## config.mk

```make
export PLATFORM = ihp-sg13g2
export DESIGN_NAME = spi_bus_arbiter
export DESIGN_NICKNAME = d
export VERILOG_FILES = /design/src/rtl/spi_bus_arbiter.sv
export SDC_FILE = /design/constraint.sdc
export NUM_CORES = 1
export LEC_CHECK = 0
export ABC_AREA = 1
export BUFFER_PORTS_ARGS = -buffer_cell sg13g2_buf_2
export CAP_MARGIN = 5
export CORE_UTILIZATION = 55
export CTS_CLUSTER_DIAMETER = 80
export CTS_CLUSTER_SIZE = 7
export DETAILED_ROUTE_END_ITERATION = 6
export PLACE_DENSITY = 0.83
export SLEW_MARGIN = 20
export SYNTH_ARGS = -nofsm -noshare
export SYNTH_HDL_FRONTEND = slang
export SYNTH_SLANG_ARGS = --single-unit
```

## constraint.sdc

```tcl
create_clock -name clk_i -period 2.05 [get_ports clk_i]
set_input_delay 0.41 -clock clk_i [delete_from_list [all_inputs] [get_ports clk_i]]
set_output_delay 0.41 -clock clk_i [all_outputs]
set_load 0.02 [all_outputs]
```

## src/rtl/spi_bus_arbiter.sv

```systemverilog
// spi_bus_arbiter: round-robin SPI host sharing with chip-select gap and hold timeout
module spi_bus_arbiter #(
  parameter int NumReq = 2,
  parameter int GapCycles = 4,
  parameter int TimeoutCycles = 65535,
  localparam int Ow = (NumReq > 1) ? $clog2(NumReq) : 1
) (
  input  logic              clk_i,
  input  logic              rst_i,
  input  logic [NumReq-1:0] req_i,
  input  logic [NumReq-1:0] done_i,
  output logic [NumReq-1:0] gnt_o,
  output logic [NumReq-1:0] cs_no,
  output logic [Ow-1:0]     owner_o,
  output logic              busy_o,
  output logic              timeout_o,
  output logic [Ow-1:0]     timeout_id_o
);
  typedef enum logic [1:0] {IDLE, GRANT, GAP} state_e;
  state_e state;
  logic [Ow-1:0] ptr, win;
  logic [15:0] hold_cnt;
  logic [3:0] gap_cnt;
  logic rel, expire;
  function automatic logic [Ow-1:0] pick(input logic [NumReq-1:0] r, input logic [Ow-1:0] p);
    logic [NumReq-1:0] rr;
    int i;
    pick = p;
    for (int k = NumReq - 1; k >= 0; k--) begin
      i = (int'(p) + k) % NumReq;
      rr = r >> i;
      if (rr[0]) pick = Ow'(i);
    end
  endfunction
  always_comb begin
    win = pick(req_i, ptr);
    rel = done_i[owner_o] | ~req_i[owner_o];
    expire = (TimeoutCycles != 0) && (hold_cnt == 16'(TimeoutCycles - 1));
  end
  always_ff @(posedge clk_i or posedge rst_i) begin
    if (rst_i) begin
      state <= IDLE;
      gnt_o <= '0;
      cs_no <= '1;
      owner_o <= '0;
      busy_o <= 1'b0;
      timeout_o <= 1'b0;
      timeout_id_o <= '0;
      ptr <= '0;
      hold_cnt <= '0;
      gap_cnt <= '0;
    end else begin
      timeout_o <= 1'b0;
      case (state)
        IDLE: if (|req_i) begin
          state <= GRANT;
          gnt_o <= NumReq'(1) << win;
          cs_no <= ~(NumReq'(1) << win);
          owner_o <= win;
          busy_o <= 1'b1;
          ptr <= Ow'((int'(win) + 1) % NumReq);
          hold_cnt <= '0;
        end
        GRANT: if (rel || expire) begin
          state <= (GapCycles == 0) ? IDLE : GAP;
          gnt_o <= '0;
          cs_no <= '1;
          owner_o <= '0;
          busy_o <= (GapCycles != 0);
          gap_cnt <= '0;
          // a release in the expiry cycle wins over the timeout
          timeout_o <= ~rel;
          if (!rel) timeout_id_o <= owner_o;
        end else hold_cnt <= hold_cnt + 16'd1;
        GAP: if (gap_cnt == 4'(GapCycles - 1)) begin
          state <= IDLE;
          busy_o <= 1'b0;
        end else gap_cnt <= gap_cnt + 4'd1;
        default: state <= IDLE;
      endcase
    end
  end
endmodule

```

==> impl_metrics.env, run 1 <==
export IMPL_min_from="gap_cnt[1]$_DFFE_PP0P_"
export IMPL_pin_count=14
export IMPL_cp_end_kind="flop"
export IMPL_wl_metal3_mm=1.84
export IMPL_slowest_delay_ns=0.19
export IMPL_place_inst=216
export IMPL_setup_violations=0
export IMPL_cts_setup_buffers=0
export IMPL_die_h_microns=108
export IMPL_ctsResizeCount=0
export IMPL_whs_endpoint="gap_cnt[1]$_DFFE_PP0P_"
export IMPL_gp_congestion=0.450
export IMPL_die_area_sq_um=11600
export IMPL_drv_cap=0
export IMPL_switching_share_pct=26.7
export IMPL_antenna_found_initial=0
export IMPL_crit_path_max_fanout=8
export IMPL_wirelength_metal2_mm=2.26
export IMPL_synth_most_common_cell="nand2_1"
export IMPL_insertion_delay_ns=0.21
export IMPL_synth_top_area_share_pct=50.4
export IMPL_reg2reg_to="hold_cnt[8]$_DFFE_PP0P_"
export IMPL_cp_depth=9
export IMPL_finalWirelength_mm=4.16
export IMPL_synth_area_sq_um=2920
export IMPL_whs_path_depth=2
export IMPL_ir_drop_mv=4.32
export IMPL_ys_top_cells_by_area="dfrbpq_1 (50%), nand2_1 (10%), o21ai_1 (5.3%)"
export IMPL_clock_sinks=30
export IMPL_startpoint_type="primary input"
export IMPL_finalCriticalPeriod_ns=1.31
export IMPL_p_leak_uw=0.121
export IMPL_yosys_area_share_xor_xnor_pct=1.49
export IMPL_drc_errors=0
export IMPL_whs_ns=0.280
export IMPL_skew_ns=0.00362
export IMPL_io_buffer_count=13
export IMPL_ys_types=24
export IMPL_grt_pass1_vias=1301
export IMPL_cp_required_ns=2.13
export IMPL_initialDrtViolationCount=65
export IMPL_p_clk_share_pct=16.6
export IMPL_yosysWarningCount=1
export IMPL_syn2layout_area_growth_pct=8.27
export IMPL_worstRegToRegCells=7
export IMPL_cts_tree="done"
export IMPL_drv_fanout=0
export IMPL_cts_inserted_buffers=9
export IMPL_rsz0062_at_grt="no"
export IMPL_vias_per_cell=5.56
export IMPL_die_width_microns=108
export IMPL_synth_top_area_cell="dfrbpq_1"
export IMPL_grt_overflow=0
export IMPL_num_tap_cells=0
export IMPL_switchingPower_uw=470
export IMPL_totalNegativeSetupSlack_ns=0
export IMPL_firstDrtPassIters=5
export IMPL_yosys_top_cells_count="nand2_1 (42), dfrbpq_1 (30), inv_1 (28), nor2_1 (17), o21ai_1 (17)"
export IMPL_start_util_pct=59.2
export IMPL_r2r_start="gnt_o[1]$_DFFE_PP0P_"
export IMPL_cp_data_arrival_time_ns=1.38
export IMPL_worst_path_buf_inv=3
export IMPL_cp_cell_sequence="buf_2 > inv_2 > nor3_2 > nand2b_2 > nand3_1 > nand2_2 > buf_1 > nand3b_1 > o21ai_1"
export IMPL_hold_path_class="flop to flop"
export IMPL_dr_wl_metal4_microns=69
export IMPL_synth_seq_area_share_pct=50.4
export IMPL_route_vias_total=1263
export IMPL_seqPwrFrac_pct=59.3
export IMPL_layout_nets=233
export IMPL_ff2ff_setup_slack_ns=0.81
export IMPL_hold_viol_final=0
export IMPL_grt_pass1_wl_mm=7.14
export IMPL_slew_headroom_pct=86.6
export IMPL_synth_nets=204
export IMPL_syn_avg_cell_area_sq_um=14.7
export IMPL_critPathKind="primary input to flop"
export IMPL_tightestPinTransition_ns=0.336
export IMPL_wl_per_cell_microns=18.3
export IMPL_synth_compound_area_share_pct=9.26
export IMPL_syn_inst=198
export IMPL_final_layout_size_suffix_gt1_share_pct=18.9
export IMPL_grt_use_total_pct=5.85
export IMPL_n_antenna_cell=0
export IMPL_status="completed"
export IMPL_synth_comb_area_leader="simple AND/OR/NAND/NOR gates"
export IMPL_hold_buffers=0
export IMPL_row_count=18
export IMPL_fmax_mhz=766
export IMPL_cts_max_level=3
export IMPL_synthFlopType="dfrbpq_1"
export IMPL_layout_worst_path_cycle_share_pct=63.7
export IMPL_comb_power_share_pct=24.1
export IMPL_power_density_nw_per_um2=558
export IMPL_drv_slew=0
export IMPL_p_int_uw=1290
export IMPL_root_buffer="buf_4"
export IMPL_clkTransAtPathRegs_ns=0.03
export IMPL_synthSimpleGateAreaFrac_pct=30.3
export IMPL_synth_seq_cells=30
export IMPL_clockBufferDepth=2
export IMPL_stdcell_count=227
export IMPL_coreArea_sq_um=4930
export IMPL_drtAntennaViolNets=0
export IMPL_synth_mux_area_share_pct=0
export IMPL_slowest_stage="buf_1"
export IMPL_place_hpwl_mm=3.17
export IMPL_cp_top_family="simple AND/OR/NAND/NOR gates"
export IMPL_grt_max_degree=9
## worst min-delay path, stage by stage, from the launching register on
cell	delay, ns
dfrbpq_1	0.18
a21oi_1	0.04
nor2_1	0.03
## flip-flops by register name, summed over array words and instances, names as in the netlist
| name | count |
|---|---|
| state | 2 |
| gnt_o | 2 |
| busy_o | 1 |
| timeout_o | 1 |
| gap_cnt | 4 |
| timeout_id_o | 1 |
| cs_no | 2 |
| ptr | 1 |
| hold_cnt | 16 |
## final cells by class
| cell class | count | area (sq um) |
|---|---|---|
| Timing Repair Buffer | 21 | 176 |
| Clock buffer | 9 | 131 |
| Inverter | 31 | 174 |
| Multi-Input combinational cell | 134 | 1200 |
| Fill cell | 278 | 1770 |
| Sequential cell | 30 | 1470 |
| Clock inverter | 2 | 10.9 |
## per-layer routing
| layer | global-route usage (%) | share of wire (%) | vias up |
|---|---|---|---|
| Metal3 | 9.08 | 44 | 8 |
| Metal4 | 0 | 1.7 | 0 |
| Metal5 | 0 | 0 | - |
| Metal1 | - | - | 706 |
| Metal2 | 15.0 | 54 | 549 |
## power groups by stage
| stage | sequential [uW] | combinational [uW] | clock [uW] |
|---|---|---|---|
| 2_1_floorplan | 1060 | 343 | 0 |
| 3_3_place_gp | 1050 | 417 | 0 |
| 3_5_place_dp | 1060 | 428 | 0 |
| 4_1_cts | 1050 | 432 | 301 |
| 5_1_grt | 1060 | 485 | 328 |
| 6_report | 1040 | 425 | 292 |
## layout by cell type (no fill, tap or decap)
master    count
a21oi_1       8
a22oi_1       4
buf_1         8
buf_2        13
buf_4         9
dfrbpq_1     30
inv_1        30
inv_2         3
nand2_1      42
nand2_2       9
nand2b_1      3
nand2b_2      2
nand3_1      11
nand3b_1      5
nand4_1       1
nor2_1       17
nor2_2        6
nor2b_1       2
nor3_1        2
nor3_2        1
o21ai_1      17
or2_1         1
xnor2_1       2
xor2_1        1
## cells by family after synthesis
kind of cell,Yosys count
DFF,30
AOI/OAI and AO/OA,29
xor gates and xnor gates,3
and+or+nand+nor,102
buffers and inverters,34
## stage by stage
stage	utilization, %	total power [uW]	worst slack, ns	cell area, sq um
floorplan	-	1410	0.894	2920
global placement	61.2	1470	0.558	3020
detailed placement	61.2	1480	0.539	3020
CTS	64.1	1780	0.757	3160
global route	64.1	1870	0.672	3160
finish	64.1	1760	0.744	3160
## worst max path at each step
stage	startpoint	endpoint	slack [ns]
final	req_i[0]	hold_cnt[8]$_DFFE_PP0P_	0.74
after floorplan	req_i[0]	hold_cnt[15]$_DFFE_PP0P_	0.89
after CTS	req_i[0]	hold_cnt[8]$_DFFE_PP0P_	0.76
after global routing	req_i[0]	hold_cnt[8]$_DFFE_PP0P_	0.67
after global placement	req_i[0]	hold_cnt[8]$_DFFE_PP0P_	0.56
after detailed placement	req_i[0]	hold_cnt[8]$_DFFE_PP0P_	0.54
No activity file was read; power rests on OpenSTA's default activity.
==> inputs of run 2 (changes only) <==
==> constraint.sdc (replaced) <==
create_clock -name clk_i -period 1.35 [get_ports clk_i]
set_input_delay 0.27 -clock clk_i [delete_from_list [all_inputs] [get_ports clk_i]]
set_output_delay 0.27 -clock clk_i [all_outputs]
set_load 0.02 [all_outputs]
==> run 2 against run 1 <==
Effect of this change:
- setup slack got worse by 0.54 ns
- design area increased by 0.98%
- combinational power increased by 55%
- worst hold slack improved by 0.0011 ns
- register-to-register slack got worse by 0.61 ns
- largest cell class unchanged
- critical endpoint is now hold_cnt[1]$_DFFE_PP0P_
==> impl_metrics.env, run 2 (synthesis results as in run 1) <==
export IMPL_p_leak_uw=0.120
export IMPL_cp_data_arrival_time_ns=1.24
export IMPL_drv_cap=0
export IMPL_clock_sinks=30
export IMPL_hold_buffers=0
export IMPL_cts_setup_buffers=0
export IMPL_vias_per_cell=5.53
export IMPL_drc_errors=0
export IMPL_top_register="hold_cnt"
export IMPL_ctsResizeCount=0
export IMPL_clockBufferDepth=2
export IMPL_setup_violations=0
export IMPL_slew_headroom_pct=91.4
export IMPL_row_count=18
export IMPL_syn2layout_area_growth_pct=9.33
export IMPL_antenna_found_initial=0
export IMPL_dr_wl_metal4_microns=156
export IMPL_place_inst=220
export IMPL_crit_path_max_fanout=7
export IMPL_grt_pass1_vias=1252
export IMPL_firstDrtPassIters=4
export IMPL_finalWirelength_mm=4.07
export IMPL_drtAntennaViolNets=0
export IMPL_initialDrtViolationCount=106
export IMPL_power_uw=2700
export IMPL_grt_overflow=0
export IMPL_final_common_cell="nand2_1"
export IMPL_root_buffer="buf_4"
export IMPL_min_from="req_i[1]"
export IMPL_totalNegativeSetupSlack_ns=0
export IMPL_n_antenna_cell=0
export IMPL_critPathKind="flop to flop"
export IMPL_finalCriticalPeriod_ns=1.15
export IMPL_die_width_microns=108
export IMPL_ir_drop_mv=6.99
export IMPL_wirelength_metal2_mm=2.09
export IMPL_tightestPinTransition_ns=0.215
export IMPL_cp_end_kind="flop"
export IMPL_grt_pass1_wl_mm=6.78
export IMPL_gp_congestion=0.451
export IMPL_grt_use_total_pct=5.53
export IMPL_stdcell_count=231
export IMPL_rsz0062_at_grt="no"
export IMPL_fmax_mhz=873
export IMPL_slowest_stage="dfrbpq_1"
export IMPL_cts_tree="done"
export IMPL_num_tap_cells=0
export IMPL_wl_metal3_mm=1.83
export IMPL_clkTransAtPathRegs_ns=0.04
export IMPL_layout_nets=237
export IMPL_coreArea_sq_um=4930
export IMPL_largest_reg_flops=16
export IMPL_cp_startpoint="hold_cnt[6]$_DFFE_PP0P_"
export IMPL_hold_viol_final=0
export IMPL_cp_required_ns=1.44
export IMPL_start_util_pct=59.2
export IMPL_place_hpwl_mm=3.16
export IMPL_route_vias_total=1277
export IMPL_startpoint_type="flop"
export IMPL_status="completed"
export IMPL_final_layout_size_suffix_gt1_share_pct=19.0
export IMPL_most_common_layout_cells="nand2_1 (42), inv_1 (30), dfrbpq_1 (30)"
export IMPL_cpMostUsedCell="nand2_2"
export IMPL_cp_cell_sequence="nand2_2 > nor2_2 > nand2_2 > inv_2 > nand2_2 > nand3_1 > nand2_2 > buf_1 > nand2b_2 > nand2_1 > nor2_1"
export IMPL_pin_count=14
export IMPL_insertion_delay_ns=0.21
export IMPL_drv_slew=0
export IMPL_drv_fanout=0
export IMPL_slowest_delay_ns=0.21
export IMPL_io_buffer_count=13
export IMPL_die_area_sq_um=11600
export IMPL_hold_path_class="primary input to flop"
export IMPL_top_regs="hold_cnt x16, gap_cnt x4"
export IMPL_cts_inserted_buffers=9
export IMPL_skew_ns=0.00304
export IMPL_r2r_start="hold_cnt[6]$_DFFE_PP0P_"
export IMPL_grt_max_degree=9
export IMPL_cts_max_level=3
export IMPL_power_density_nw_per_um2=845
export IMPL_layout_worst_path_cycle_share_pct=84.9
export IMPL_die_h_microns=108
export IMPL_wl_per_cell_microns=17.6
## run 2: changes by cell type in the layout (fill, tap and decap cells not counted)
cell	delta
buf_1	+3
buf_2	+1
## run 2: worst paths after layout
path / end / slack, ns / cells past startpoint
min in group asynchronous: hold_cnt[14]$_DFFE_PP0P_ / 0.39 / 2
worst max register to register: hold_cnt[1]$_DFFE_PP0P_ / 0.20 / 11
max in group asynchronous: hold_cnt[0]$_DFFE_PP0P_ / 0.67 / 3
worst min-delay path: cs_no[1]$_DFFE_PP1P_ / 0.28 / 3
worst max-delay path: hold_cnt[1]$_DFFE_PP0P_ / 0.20 / 11
worst min register to register: gap_cnt[1]$_DFFE_PP0P_ / 0.29 / 2
## run 2: layer usage
layer | share of wire, % | track usage [%]
Metal2 | 51 | 14.0
Metal3 | 45 | 8.72
Metal4 | 3.8 | 0
Metal5 | 0 | 0
## run 2: area by class of cell
| cell class | instances | area [sq um] |
|---|---|---|
| Sequential cell | 30 | 1470 |
| Clock inverter | 2 | 10.9 |
| Inverter | 31 | 174 |
| Multi-Input combinational cell | 134 | 1200 |
| Clock buffer | 9 | 131 |
| Timing Repair Buffer | 25 | 207 |
| Fill cell | 262 | 1740 |
## run 2: critical path, delay by kind of cell (launching register included)
family        cells  cell delay [ns]
buf+inv           2             0.19
flops             1             0.21
simple gates      9             0.61
## run 2: metrics by stage
| stage | hold WS [ns] | setup WS, ns | util [%] | area (sq um) |
|---|---|---|---|---|
| after floorplan | 0.262 | 0.334 | - | 2920 |
| after global placement | 0.270 | 0.141 | 61.8 | 3050 |
| after detailed placement | 0.279 | 0.0994 | 61.8 | 3050 |
| after CTS | 0.268 | 0.204 | 64.7 | 3190 |
| after global routing | 0.271 | 0.0689 | 64.7 | 3190 |
| final | 0.281 | 0.204 | 64.7 | 3190 |
## run 2: power by group
group	internal (uW)	switching [uW]	total (uW)
Sequential	1500	85.4	1590
Clock	247	202	449
Combinational	224	434	659
